[config.mk]
export PLATFORM = asap7
export DESIGN_NAME = hazard_unit_flat
export DESIGN_NICKNAME = d
export VERILOG_FILES = /design/src/rtl/hazard_unit_if.sv /design/src/rtl/hazard_unit.sv /design/src/flat_wrapper.sv
export SDC_FILE = /design/constraint.sdc
export NUM_CORES = 1
export LEC_CHECK = 0
export BUFFER_PORTS_ARGS = -buffer_cell BUFx4_ASAP7_75t_R
export CORE_MARGIN = 0.5
export CORE_UTILIZATION = 60
export CORNER = TC
export CTS_BUF_LIST = BUFx2_ASAP7_75t_R
export CTS_CLUSTER_DIAMETER = 25
export DETAILED_ROUTE_END_ITERATION = 8
export HOLD_SLACK_MARGIN = 3.0
export MAX_ROUTING_LAYER = M5
export PLACE_DENSITY = 0.87
export SETUP_SLACK_MARGIN = 20.0
export SLEW_MARGIN = 10
export SYNTH_ARGS = -nofsm -noshare
export SYNTH_HDL_FRONTEND = slang
export SYNTH_SLANG_ARGS = --single-unit
[constraint.sdc]
# times in ps, capacitances in fF
create_clock -name clk -period 1008 [get_ports clk]
set_input_delay 50.4 -clock clk [delete_from_list [all_inputs] [get_ports clk]]
set_output_delay 50.4 -clock clk [all_outputs]
set_load 3 [all_outputs]
[src/rtl/hazard_unit_if.sv]
// ID-stage hazard handshake between the pipeline (master) and hazard_unit (slave).
interface hazard_unit_if;
   logic       id_valid;
   logic [4:0] id_rs;
   logic       id_rs_use;
   logic [4:0] id_rt;
   logic       id_rt_use;
   logic [4:0] id_wr_addr;
   logic       id_wr_en;
   logic       id_is_load;
   logic       branch_taken;
   logic       pause;
   logic       hold_pc;
   logic       hold_ifid;
   logic       flush_ifid;
   logic [1:0] fwd_a;
   logic [1:0] fwd_b;

   modport master (
      output id_valid, id_rs, id_rs_use, id_rt, id_rt_use,
             id_wr_addr, id_wr_en, id_is_load, branch_taken,
      input  pause, hold_pc, hold_ifid, flush_ifid, fwd_a, fwd_b
   );

   modport slave (
      input  id_valid, id_rs, id_rs_use, id_rt, id_rt_use,
             id_wr_addr, id_wr_en, id_is_load, branch_taken,
      output pause, hold_pc, hold_ifid, flush_ifid, fwd_a, fwd_b
   );
endinterface

[src/rtl/hazard_unit.sv]
// RAW hazard detection over an EXE/MEM/WB destination scoreboard, with pipeline hold/flush and stall counting.
// Build option HAZARD_FWD_EN: load-use-only stalls plus operand forwarding selects.
module hazard_unit #(
   parameter int CNT_W = 32
) (
   input  logic             clk,
   input  logic             rst,
   hazard_unit_if.slave     hz,
   output logic [CNT_W-1:0] stall_count
);

   typedef struct packed {
      logic [4:0] wa;
      logic       we;
      logic       ld;
   } sb_entry_t;

   sb_entry_t sb_e, sb_m, sb_w, sb_e_next;
   logic      raw_rs, raw_rt, raw, stall;
   logic      pause_int;
   logic      unused_ld;

   function automatic logic hit(input sb_entry_t ent, input logic [4:0] r);
      return (r != 5'd0) && ent.we && (ent.wa == r);
   endfunction

`ifdef HAZARD_FWD_EN
   // A load still in EXE has no result yet, so it is never forwarded; the stall covers it.
   function automatic logic [1:0] fwd_sel(input sb_entry_t e, input sb_entry_t m,
                                          input sb_entry_t w, input logic [4:0] r);
      logic [1:0] sel;
      sel = 2'd0;
      if (hit(e, r))      sel = e.ld ? 2'd0 : 2'd1;
      else if (hit(m, r)) sel = 2'd2;
      else if (hit(w, r)) sel = 2'd3;
      return sel;
   endfunction
`endif

   always_comb begin
      raw_rs = 1'b0;
      raw_rt = 1'b0;
`ifdef HAZARD_FWD_EN
      raw_rs = hz.id_rs_use && hit(sb_e, hz.id_rs) && sb_e.ld;
      raw_rt = hz.id_rt_use && hit(sb_e, hz.id_rt) && sb_e.ld;
`else
      raw_rs = hz.id_rs_use &&
               (hit(sb_e, hz.id_rs) || hit(sb_m, hz.id_rs) || hit(sb_w, hz.id_rs));
      raw_rt = hz.id_rt_use &&
               (hit(sb_e, hz.id_rt) || hit(sb_m, hz.id_rt) || hit(sb_w, hz.id_rt));
`endif
      raw   = hz.id_valid && (raw_rs || raw_rt);
      stall = raw && !hz.branch_taken && !rst;
   end

   always_comb begin
      pause_int     = 1'b0;
      hz.hold_pc    = 1'b0;
      hz.hold_ifid  = 1'b0;
      hz.flush_ifid = 1'b0;
      if (rst) begin
         pause_int = 1'b1;
      end else if (hz.branch_taken) begin
         pause_int     = 1'b1;
         hz.flush_ifid = 1'b1;
      end else if (stall) begin
         pause_int    = 1'b1;
         hz.hold_pc   = 1'b1;
         hz.hold_ifid = 1'b1;
      end
      hz.pause = pause_int;
   end

   always_comb begin
      hz.fwd_a = 2'd0;
      hz.fwd_b = 2'd0;
`ifdef HAZARD_FWD_EN
      if (!rst) begin
         hz.fwd_a = fwd_sel(sb_e, sb_m, sb_w, hz.id_rs);
         hz.fwd_b = fwd_sel(sb_e, sb_m, sb_w, hz.id_rt);
      end
`endif
   end

   always_comb begin
      sb_e_next = '0;
      if (!pause_int && hz.id_valid) begin
         sb_e_next.wa = hz.id_wr_addr;
         sb_e_next.we = hz.id_wr_en && (hz.id_wr_addr != 5'd0);
         sb_e_next.ld = hz.id_is_load;
      end
   end

   always_ff @(posedge clk) begin
      if (rst) begin
         sb_e        <= '0;
         sb_m        <= '0;
         sb_w        <= '0;
         stall_count <= '0;
      end else begin
         sb_w <= sb_m;
         sb_m <= sb_e;
         sb_e <= sb_e_next;
         if (stall && (stall_count != {CNT_W{1'b1}}))
            stall_count <= stall_count + 1'b1;
      end
   end

   // Load flags in M/W are carried for visibility only.
   assign unused_ld = ^{sb_e.ld, sb_m.ld, sb_w.ld};

endmodule

[src/flat_wrapper.sv]
// flat-port wrapper written by rule: the top's interface ports become plain ports
module hazard_unit_flat 
#(
   parameter int CNT_W = 32
)
  (clk, rst, stall_count, hz_id_valid, hz_id_rs, hz_id_rs_use, hz_id_rt, hz_id_rt_use, hz_id_wr_addr, hz_id_wr_en, hz_id_is_load, hz_branch_taken, hz_pause, hz_hold_pc, hz_hold_ifid, hz_flush_ifid, hz_fwd_a, hz_fwd_b);
  hazard_unit_if hz_i ();
  input  logic clk;
  input  logic rst;
  output logic [CNT_W-1:0] stall_count;
  input wire logic [$bits(hz_i.id_valid)-1:0] hz_id_valid;
  input wire logic [$bits(hz_i.id_rs)-1:0] hz_id_rs;
  input wire logic [$bits(hz_i.id_rs_use)-1:0] hz_id_rs_use;
  input wire logic [$bits(hz_i.id_rt)-1:0] hz_id_rt;
  input wire logic [$bits(hz_i.id_rt_use)-1:0] hz_id_rt_use;
  input wire logic [$bits(hz_i.id_wr_addr)-1:0] hz_id_wr_addr;
  input wire logic [$bits(hz_i.id_wr_en)-1:0] hz_id_wr_en;
  input wire logic [$bits(hz_i.id_is_load)-1:0] hz_id_is_load;
  input wire logic [$bits(hz_i.branch_taken)-1:0] hz_branch_taken;
  output wire logic [$bits(hz_i.pause)-1:0] hz_pause;
  output wire logic [$bits(hz_i.hold_pc)-1:0] hz_hold_pc;
  output wire logic [$bits(hz_i.hold_ifid)-1:0] hz_hold_ifid;
  output wire logic [$bits(hz_i.flush_ifid)-1:0] hz_flush_ifid;
  output wire logic [$bits(hz_i.fwd_a)-1:0] hz_fwd_a;
  output wire logic [$bits(hz_i.fwd_b)-1:0] hz_fwd_b;
  assign hz_i.id_valid = hz_id_valid;
  assign hz_i.id_rs = hz_id_rs;
  assign hz_i.id_rs_use = hz_id_rs_use;
  assign hz_i.id_rt = hz_id_rt;
  assign hz_i.id_rt_use = hz_id_rt_use;
  assign hz_i.id_wr_addr = hz_id_wr_addr;
  assign hz_i.id_wr_en = hz_id_wr_en;
  assign hz_i.id_is_load = hz_id_is_load;
  assign hz_i.branch_taken = hz_branch_taken;
  assign hz_pause = hz_i.pause;
  assign hz_hold_pc = hz_i.hold_pc;
  assign hz_hold_ifid = hz_i.hold_ifid;
  assign hz_flush_ifid = hz_i.flush_ifid;
  assign hz_fwd_a = hz_i.fwd_a;
  assign hz_fwd_b = hz_i.fwd_b;
  hazard_unit #(.CNT_W(CNT_W)) u_core (.clk(clk), .rst(rst), .hz(hz_i), .stall_count(stall_count));
endmodule
# ---- Word level (Yosys, flattened, before mapping)
# Cells that the tools add are included.
dict set report op_classes {
  addsub 1
  multipliers 0
  n_div 0
  n_lt_le_gt_ge 0
  n_eq_ne 7
  shift 0
  muxes 7
  bitwise_logic 1
  n_reduce_logical 32
}
# cell n
set ops {}
lappend ops {{$add A32 B1 Y32 const B} 1}
lappend ops {{$ne A32 B32 Y1 const B} 1}
lappend ops {{$eq A5 B5 Y1} 6}
lappend ops {{$logic_and A1 B1 Y1} 20}
lappend ops {{$reduce_bool A5 Y1} 3}
lappend ops {{$mux W1} 7}
lappend ops {{$logic_or A1 B1 Y1} 5}
lappend ops {{$logic_not A1 Y1} 3}
lappend ops {{$reduce_or A2 Y1} 1}
lappend ops {{$not A1 Y1} 1}
dict set report word_totals {
  register_bits 50
  latch_bits 0
  mem_bits_rw 0
  romBits 0
  in_bits 23
  out_inout_bits 40
  word_cells 55
  n_memories 0
}

# ---- Depth between registers and ports, before layout
# Gate-level depths: netlist (run 1).
dict set report depth {
  ltp_word 17
  depth_mapped 10
  ltp_nobuf 7
}

# ---- Worst setup path before layout (run 1)
# No wires, ideal clock.
dict set report synth_timing {
  path_kind {register to register}
  startpoint {reg u_core.stall_count[3]}
  endpoint {reg u_core.stall_count[18]}
  setup_ps 20.2
  arrival_time_ps 339.5
  required_time_ps 987.8
  path_slack_ps 648.4
  stages_incl_launch_ff 11
  path_buffers 3
  synth_period_minus_slack_ps 359.6
  cell_sequence {DFFHQNx1 -> OR5x1 -> OR5x1 -> BUFx6f -> NOR3x1 -> OR3x1 -> OAI22x1 -> BUFx6f -> BUFx12f -> NAND3x2 -> AND3x2}
}
dict set report synth_via {
  elab_chain_len 2
  word_cells_on_any_way 3
  classes_between {add/sub (1); eq/ne (1); reduce/logical (1)}
}
# item line_no
set synth_lines {}
lappend synth_lines {{from (decl)} hazard_unit.sv:9} ;# output logic [CNT_W-1:0] stall_count
lappend synth_lines {{from (signal assigned)} hazard_unit.sv:105} ;# stall_count <= stall_count + 1'b1;
lappend synth_lines {{branches (longest 2 deep; another with $add A32 B1 Y32)} -}
# Parallel ways; which one is timed is not known.
# A chain may end at the register's enable or synchronous reset.

# ---- Worst setup path in the final report (run 1)
dict set report layout_timing {
  startpoint {reg u_core.stall_count[3]}
  endpoint {reg u_core.stall_count[27]}
}
# Same word-level chain as after synthesis.

==> flow_summary.ini, run 1 <==
[pwr]
p_sw_share_pct = 25.52
peakVddDrop_mv = 0.7270
power_leakage_uw = 0.04354
clkPwrFrac_pct = 27.5
power_density_nw_per_um2 = 2019
switchingPower_uw = 24.28
intPower_uw = 70.83
comb_power_share_pct = 10.5
seqPwrFrac_pct = 62.0

[sta]
hold_ws_ps = 10.78
worst_pin_slew_ps = 184.1
finalSetupViolCount = 0
fin_crit_ps = 449.0
skew_ps = 6.516
tns_ps = 0
maxSlewHeadroom_pct = 42.45
hold_viol_final = 0
fmax_mhz = 2227
post-route-period-util_pct = 44.55
rsz0062_at_grt = false
timing.final.max_slew_violations = 0

[grt]
track_usage_pct = 13.01
grt_max_degree = 39
gr-total-overflow = 0
grt_pass1_vias = 2685
grt_pass1_wl_mm = 1.136

[detailed_routing]
drt_first_pass_iters = 3
ant_nets = 0
wl_um = 680
post_drt_wl_per_cell_um = 1.604
drtIter0Drc = 50
num_vias = 2826
vias_per_cell = 6.665
post-route-drc-count = 0

[clock_tree]
hold_buffers = 0
clock_sinks = 50
clk-insertion-delay-late_ps = 59
numCtsBuffers = 5
tritoncts = built
postCtsSetupBuffers = 0
cts_buffer_depth = 2
clk_pin_slew_ps = 48
clockRootBuffer = BUFx2
htree_num_levels = 2
postCtsResizedCells = 0

[floorplanning]
rows = 30
fp.dieArea_um2 = 84.46
initial_utilization_pct = 61.35
pin_count = 63
die_y_um = 9.190
core_um2 = 65.61
die-width_um = 9.190

[setup_path]
startpoint_type = flip-flop
crit_required_ps = 1054
arrival_ps = 495
crit_type = reg2reg
cp-end-kind = flip-flop
crit_fanout = 38

[yosys]
yosys_register_bits = 50
syn_inst = 310
avgSynthCellArea_um2 = 0.1299
yosysSeqAreaShare_pct = 36.22
synth_warnings = 1
synth_cell_type_count = 36
syn_area_um2 = 40.26

[placement]
place.detailed.hpwl_um = 524.1
port_buffers = 57
gp_congestion = 0.5733

[flow_run]
cap_violations = 0

[layout]
final_cell_mix = BUFx4 (57), DFFHQNx1 (50), INVx1 (38)
diodes = 0
drive_above_1_share_pct = 37.09
final_common_cell = BUFx4
area_delta_synth_final_pct = 17.10
finalNetCount = 386

[hold_path]
hp-class = in2reg

[outcome]
outcome = complete, no violations
-- metrics by stage --
stage                     setup WS [ps]  std cells  area (um2)  utilization (%)  total power [uW]
final                             559.0        424       47.14            71.84             95.15
after global routing              547.0        424       47.14            71.84             97.11
after CTS                         566.0        423       47.06            71.73             95.20
after detailed placement          572.4        415       46.45            70.80             71.72
after global placement            577.3        415       46.45            70.80             71.61
after floorplan                   648.4        313       40.39                -             68.27
-- final cells by class --
cell class	instances	area, um2
multi-input combinational	205	22.38
clock inverter	3	0.2479
tie	4	0.1750
clock buffer	5	0.3645
fill	335	18.47
tap	60	1.750
inverter	38	1.662
sequential	50	14.58
timing repair buffer	59	5.978
-- path summary, 6_finish.rpt --
kind	from	endpoint	slack, ps	cells past startpoint
setup / recovery	u_core.stall_count[3]$_SDFFE_PP0P_	u_core.stall_count[27]$_SDFFE_PP0P_	559	8
hold reg to reg	u_core.sb_e[1]$_SDFF_PP0_	u_core.sb_m[1]$_SDFF_PP0_	58	1
setup reg to reg	u_core.stall_count[3]$_SDFFE_PP0P_	u_core.stall_count[27]$_SDFFE_PP0P_	559	8
hold / removal	hz_id_wr_addr[3]	u_core.sb_e[5]$_SDFF_PP0_	11	2
-- state kept, by name, indices dropped and copies added, names as in the netlist --
signal              flops
u_core.sb_e             6
u_core.sb_m             6
u_core.stall_count     32
u_core.sb_w             6
-- Yosys cell counts, drive strengths merged --
master  number  area [um2]
AND2        11      0.9623
AND3        20       1.764
AND4         4      0.4082
AND5         1      0.1166
AO21        20       1.750
AO31         1      0.2333
AO32         2      0.2333
AOI21        2      0.2333
AOI211       3      0.5249
AOI22        1      0.1458
BUF         16       1.589
DFFHQN      50       14.58
INV         38       1.662
NAND2       14       1.283
NAND3        2      0.4520
NOR2        30       2.624
NOR3         4      0.6415
OA21         4      0.4082
OA211        9       1.050
OA22         1      0.1458
OAI21        4      0.4666
OAI22        2      0.2916
OR2          8      0.6998
OR3         17       1.502
OR4          8      0.8165
OR5          7      0.8165
TIELO        1     0.04374
XNOR2       22       3.528
XOR2         8       1.283
-- worst max-delay path, stage by stage (launching register included) --
cell and delay [ps]:
DFFHQNx1 73, OR5x1 64, OR5x1 93, NOR3x1 30, OR3x1 27, OAI22x1 13
BUFx3 55, NAND2x1 38, OA211x2 33
-- power groups by stage --
stage | Sequential [uW] | Combinational [uW] | Clock (uW)
detailed placement | 61.8 | 9.96 | 0
finish | 59.0 | 10.0 | 26.1
floorplan | 61.7 | 6.56 | 0
global route | 59.0 | 10.4 | 27.7
CTS | 59.0 | 9.98 | 26.2
global placement | 61.7 | 9.87 | 0
-- layer usage --
metal / track usage, % / up-vias / wire (um)
M4: 2.447 / 38 / 59
M2: 22.70 / 1470 / 259
M3: 20.31 / 182 / 335
M6: - / 0 / 0
M1: - / 1136 / -
M5: 3.253 / 0 / 25
M7: - / - / 0
-- kinds of logic (layout without fill, tap and decap cells) --
family / count (synthesis) / in the layout / share of synthesized area (%)
compound gates: 49 / 49 / 13.62
xor+xnor: 30 / 30 / 11.95
buf+inv: 54 / 105 / 8.077
flops: 50 / 50 / 36.22
other cells: 1 / 4 / 0.1087
simple gates: 126 / 126 / 30.03
Note: power is estimated with default switching activity, not from simulation.
==> run 2: changes to the inputs <==
- ABC_AREA: unset -> 1
- CORE_UTILIZATION: 60 -> 53
- PLACE_DENSITY: 0.87 -> 0.8
- clock period: 1008 -> 390 ps (I/O delays scaled with it)
==> run 2 against run 1 <==
Net effect: synthesized cell count rose by 25%; flip-flop and latch count unchanged; register-to-register slack lost 530 ps; clock power increased to 2.9 times the previous value; sequential power rose to 2.6 times the previous value; critical endpoint is now u_core.stall_count[25]$_SDFFE_PP0P_.
==> flow_summary.ini, run 2 <==
[clock_tree]
tritoncts = built
numCtsBuffers = 5
clk_pin_slew_ps = 53
clock_sinks = 50
clk-insertion-delay-late_ps = 62
htree_num_levels = 2
cts_buffer_depth = 2
clockRootBuffer = BUFx2

[hold_path]
hp-class = in2reg

[sta]
tns_ps = 0
skew_ps = 7.609
rsz0062_at_grt = false
hold_viol_final = 0
timing.final.max_slew_violations = 0
worst_pin_slew_ps = 170.8
fmax_mhz = 2796
finalSetupViolCount = 0
post-route-period-util_pct = 91.71
maxSlewHeadroom_pct = 46.61
fin_crit_ps = 357.7

[setup_path]
startpoint_type = flip-flop
max_stage_delay_ps = 72
slowest_stage = DFFHQNx1
arrival_ps = 402
cp-end-kind = flip-flop
crit_required_ps = 434
crit_type = reg2reg
crit_chain = NOR2x2, NAND2x2, NOR3x2, INVx3, NOR2x2, AND2x4, NAND2x2, INVx6, NOR2x2, BUFx5, NAND2x2, AOI21x1
crit_fanout = 12

[yosys]
synth_comb_area_leader = simple AND/OR/NAND/NOR gates
synth_top_cell_by_area = DFFHQNx1
synth_flop_cell = DFFHQNx1
synth_xor_area_share_pct = 17.08
synth_compound_area_share_pct = 15.78
yosys_register_bits = 50
yosysSeqAreaShare_pct = 28.75
synth_top_area_share_pct = 28.75
syn_area_um2 = 50.71
async_flop_share_pct = 0
synthAdderAreaFrac_pct = 0
syn_inst = 386
synth_cell_type_count = 28
synth_warnings = 1
avgSynthCellArea_um2 = 0.1314
synthSimpleGateAreaFrac_pct = 30.82
synthTopCellsByCount = DFFHQNx1 (50), XOR2x2 (50), INVx1 (38)
netlist_top_cells_area = DFFHQNx1 (29%), XOR2x2 (16%), OAI21x1 (7.8%)

[grt]
grt_max_degree = 42
m2_usage_pct = 20.16
grt_pass1_wl_mm = 1.412
grt_pass1_vias = 3332
busiest_layer = M3
m4_usage_pct = 2.107
track_usage_pct = 12.48
gr-total-overflow = 0
m3_usage_pct = 21.34

[layout]
largest_reg_flops = 32
largest-register = u_core.stall_count
final_cell_mix = BUFx4 (57), XOR2x2 (50), DFFHQNx1 (50)
final_common_cell = BUFx4
fillers = 512
fin_cells = 540
finalNetCount = 490
diodes = 0
drive_above_1_share_pct = 42.09
area_delta_synth_final_pct = 19.61

[detailed_routing]
ant_nets = 0
drtIter0Drc = 45
post_drt_wl_per_cell_um = 1.576
num_vias = 3292
drt_first_pass_iters = 3
vias_per_cell = 6.096
wl_um = 851
post-route-drc-count = 0

[floorplanning]
die_y_um = 10.78
rows = 36
initial_utilization_pct = 53.67
core_um2 = 94.48
fp.dieArea_um2 = 116.2
die-width_um = 10.78
pin_count = 63

[placement]
dp_cells = 507
place.detailed.hpwl_um = 628.3
port_buffers = 57
gp_congestion = 0.5710

[outcome]
outcome = complete, no violations

[pwr]
peakVddDrop_mv = 1.569
power_leakage_uw = 0.05808
total_power_uw = 259.6
power_density_nw_per_um2 = 4280

[flow_run]
cap_violations = 0
==> run 2: repair_timing <==
item | CTS | global route
endpoints found under the setup margin | 18 | 27
pin swaps | 1 | 1
gates resized for setup | 2 | 4
setup buffers | 8 | 4
hold buffers | 12 | 1
hold endpoints to repair | 6 | 1
==> run 2: worst paths after layout <==
check | depth (start not counted) | endpoint | start | slack [ps]
setup / recovery | 12 | u_core.stall_count[25]$_SDFFE_PP0P_ | u_core.stall_count[0]$_SDFFE_PP0P_ | 32
hold / removal | 4 | u_core.stall_count[11]$_SDFFE_PP0P_ | rst | 5
setup reg to reg | 12 | u_core.stall_count[25]$_SDFFE_PP0P_ | u_core.stall_count[0]$_SDFFE_PP0P_ | 32
hold reg to reg | 1 | u_core.sb_m[1]$_SDFF_PP0_ | u_core.sb_e[1]$_SDFF_PP0_ | 53
==> run 2: metrics by stage <==
step	hold slack, ps	setup slack (ps)	instance area, um2	utilization (%)
final	4.583	32.34	60.65	64.20
after global routing	3.479	21.25	60.65	64.20
after CTS	3.744	22.47	60.19	63.70
after detailed placement	47.64	20.71	57.72	61.10
after global placement	47.85	26.47	57.72	61.10
after floorplan	22.07	32.84	50.84	-
==> run 2: cell type report <==
type,instances,area (um2),area share (%)
timing repair buffer,88,8.456,13.94
inverter,45,2.187,3.606
multi-input combinational,273,32.29,53.25
tie,4,0.1750,0.2885
sequential,50,14.58,24.04
tap,72,2.100,3.462
clock inverter,3,0.4957,0.8173
clock buffer,5,0.3645,0.6010
==> run 2: cells by family after synthesis <==
logic type / count (synthesis)
AND/OR/NAND/NOR: 150
AO/OA/AOI/OAI: 69
buffers and inverters: 62
XOR/XNOR: 54
flip-flops: 50
other: 1
==> run 2: worst max-delay path: cells and delay by family (launching register included) <==
kind,cells,cell delay [ps]
DFF,1,72
and+or+nand+nor,8,171
AOI/OAI and AO/OA,1,13
buffers and inverters,3,72
==> run 2: power by group <==
part	total [uW]	switching [uW]	internal (uW)
logic	32.4	14.7	17.6
clock network	74.8	56.9	18.0
registers	152	1.02	151
==> run 2: metal layers <==
layer | vias up | routed length (um)
M1 | 1372 | -
M2 | 1750 | 323
M3 | 130 | 447
M4 | 40 | 52
M5 | 0 | 28
M6 | 0 | 0
M7 | - | 0
==> run 3: changes to the inputs <==
- CORE_UTILIZATION: 53 -> 60
- PLACE_DENSITY: 0.8 -> 0.85
- clock period: 390 -> 455 ps (I/O delays scaled with it)
==> run 3 against run 2 <==
Net effect: sequential share of layout area grew 0.27 points; largest power group unchanged; global-route usage rose by 0.67 points; sequential power shrank 14%; critical path depth fell by 2; cell area is 1.1% lower.
==> flow_summary.ini, run 3 (synthesis gave the netlist of run 2 again) <==
[outcome]
outcome = complete, no violations

[setup_path]
crit_type = reg2out
path_buf_inv = 3
max_stage_delay_ps = 72
slowest_stage = DFFHQNx1
rrSetupSlack_ps = 68
crit_fanout = 14
startpoint_type = flip-flop
crit_required_ps = 432
crit_chain = XOR2x2, NAND2x1, NOR3x1, NOR2x1, AOI21x1, OAI21x1, BUFx6f, INVx1, OR3x1, BUFx4
arrival_ps = 393
cp-end-kind = output pin
crit_family = buffers and inverters

[layout]
drive_above_1_share_pct = 40.87
largest-register = u_core.stall_count
postLayoutCellArea_um2 = 59.97
final_cell_mix = BUFx4 (57), XOR2x2 (50), DFFHQNx1 (50)
finalNetCount = 482
diodes = 0
area_delta_synth_final_pct = 18.26
largest_reg_flops = 32
fillers = 408
final_common_cell = BUFx4

[sta]
timing.final.max_slew_violations = 0
post-route-period-util_pct = 91.38
skew_ps = 8.610
worst_pin_slew_ps = 194.7
maxSlewHeadroom_pct = 39.17
tns_ps = 0
rsz0062_at_grt = false
hold_viol_final = 0
finalSetupViolCount = 0
fin_crit_ps = 415.8
fmax_mhz = 2405

[detailed_routing]
num_vias = 3325
vias_per_cell = 6.321
drt_first_pass_iters = 2
wl_um = 815
post_drt_wl_per_cell_um = 1.549
ant_nets = 0
drtIter0Drc = 40
wl_m4_um = 52
wl_m2_um = 321
wl_m3_um = 412
post-route-drc-count = 0

[clock_tree]
clk_pin_slew_ps = 57
cts_buffer_depth = 2
htree_num_levels = 2
clockRootBuffer = BUFx2
numCtsBuffers = 5
tritoncts = built
clock_sinks = 50
clk-insertion-delay-late_ps = 64

[pwr]
peakVddDrop_mv = 1.416
power_leakage_uw = 0.05642
power_density_nw_per_um2 = 3751

[grt]
gr-total-overflow = 0
grt_pass1_wl_mm = 1.337
track_usage_pct = 13.15
grt_pass1_vias = 3177
grt_max_degree = 42

[floorplanning]
fp.dieArea_um2 = 103.9
rows = 33
die-width_um = 10.19
initial_utilization_pct = 62.36
die_y_um = 10.19
pin_count = 63
core_um2 = 81.31

[placement]
gp_congestion = 0.5708
port_buffers = 57
placed_area_um2 = 57.58
place.detailed.hpwl_um = 611

[flow_run]
cap_violations = 0

[hold_path]
hp-class = in2reg
[run 3: cell count changes in the layout (fill, tap and decap cells not counted)]
cell / before / now
INVx5: 0 / 1
INVx1: 37 / 38
BUFx2: 18 / 17
CKINVDCx5p33: 1 / 2
INVx4: 2 / 0
INVx2: 4 / 3
BUFx4f: 1 / 0
BUFx5: 1 / 0
BUFx3: 15 / 10
[run 3: through the flow]
stage          setup slack [ps]  power [uW]  hold WS, ps  utilization (%)  cells
2_1_floorplan             97.84       154.5        25.32                -    389
3_3_place_gp              85.18       162.1        50.12            70.81    502
3_5_place_dp              80.18       162.3        51.37            70.81    502
4_1_cts                   22.81       225.2        4.985            73.25    522
5_1_grt                   23.78       230.5        4.322            73.75    526
6_report                  39.21       224.9        5.591            73.75    526
[run 3: metal layers]
layer	up-vias	track usage [%]	part of all wire [%]
M1	1356	-	-
M2	1781	22.65	39
M3	149	21.14	51
M4	39	2.383	6.4
M5	0	2.807	3.6
M6	0	-	0
M7	-	-	0
[run 3: path summary, 6_finish.rpt]
| path | start | end | cells after the start |
|---|---|---|---|
| max | u_core.sb_m[6]$_SDFF_PP0_ | hz_pause | 10 |
| min | rst | u_core.stall_count[16]$_SDFFE_PP0P_ | 4 |
| max reg2reg | u_core.stall_count[0]$_SDFFE_PP0P_ | u_core.stall_count[18]$_SDFFE_PP0P_ | 12 |
| min reg2reg | u_core.sb_e[1]$_SDFF_PP0_ | u_core.sb_m[1]$_SDFF_PP0_ | 1 |
[run 3: cell type report]
cell class	count	area, um2	area share, %
multi-input combinational	273	32.29	53.85
tap	66	1.925	3.209
timing repair buffer	80	7.713	12.86
clock buffer	5	0.3645	0.6078
sequential	50	14.58	24.31
tie	4	0.1750	0.2918
inverter	45	2.172	3.623
clock inverter	3	0.7436	1.240
[run 3: what timing repair did]
item | 4_1_cts | 5_1_grt
hold endpoints to repair | 6 | 0
endpoints found under the setup margin | 0 | 1
hold buffers | 12 | 0
resized for setup | 0 | 3
setup buffers | 0 | 4
[run 3: report_power, final]
group	internal, uW	switching (uW)
clock	16.5	50.3
combinational	14.9	12.5
sequential	130	0.859
[run 3: tightest hold or removal path: cells and delay by family]
family                 cells  cell delay [ps]
buffers and inverters      2               43
AO/OA/AOI/OAI              2               23
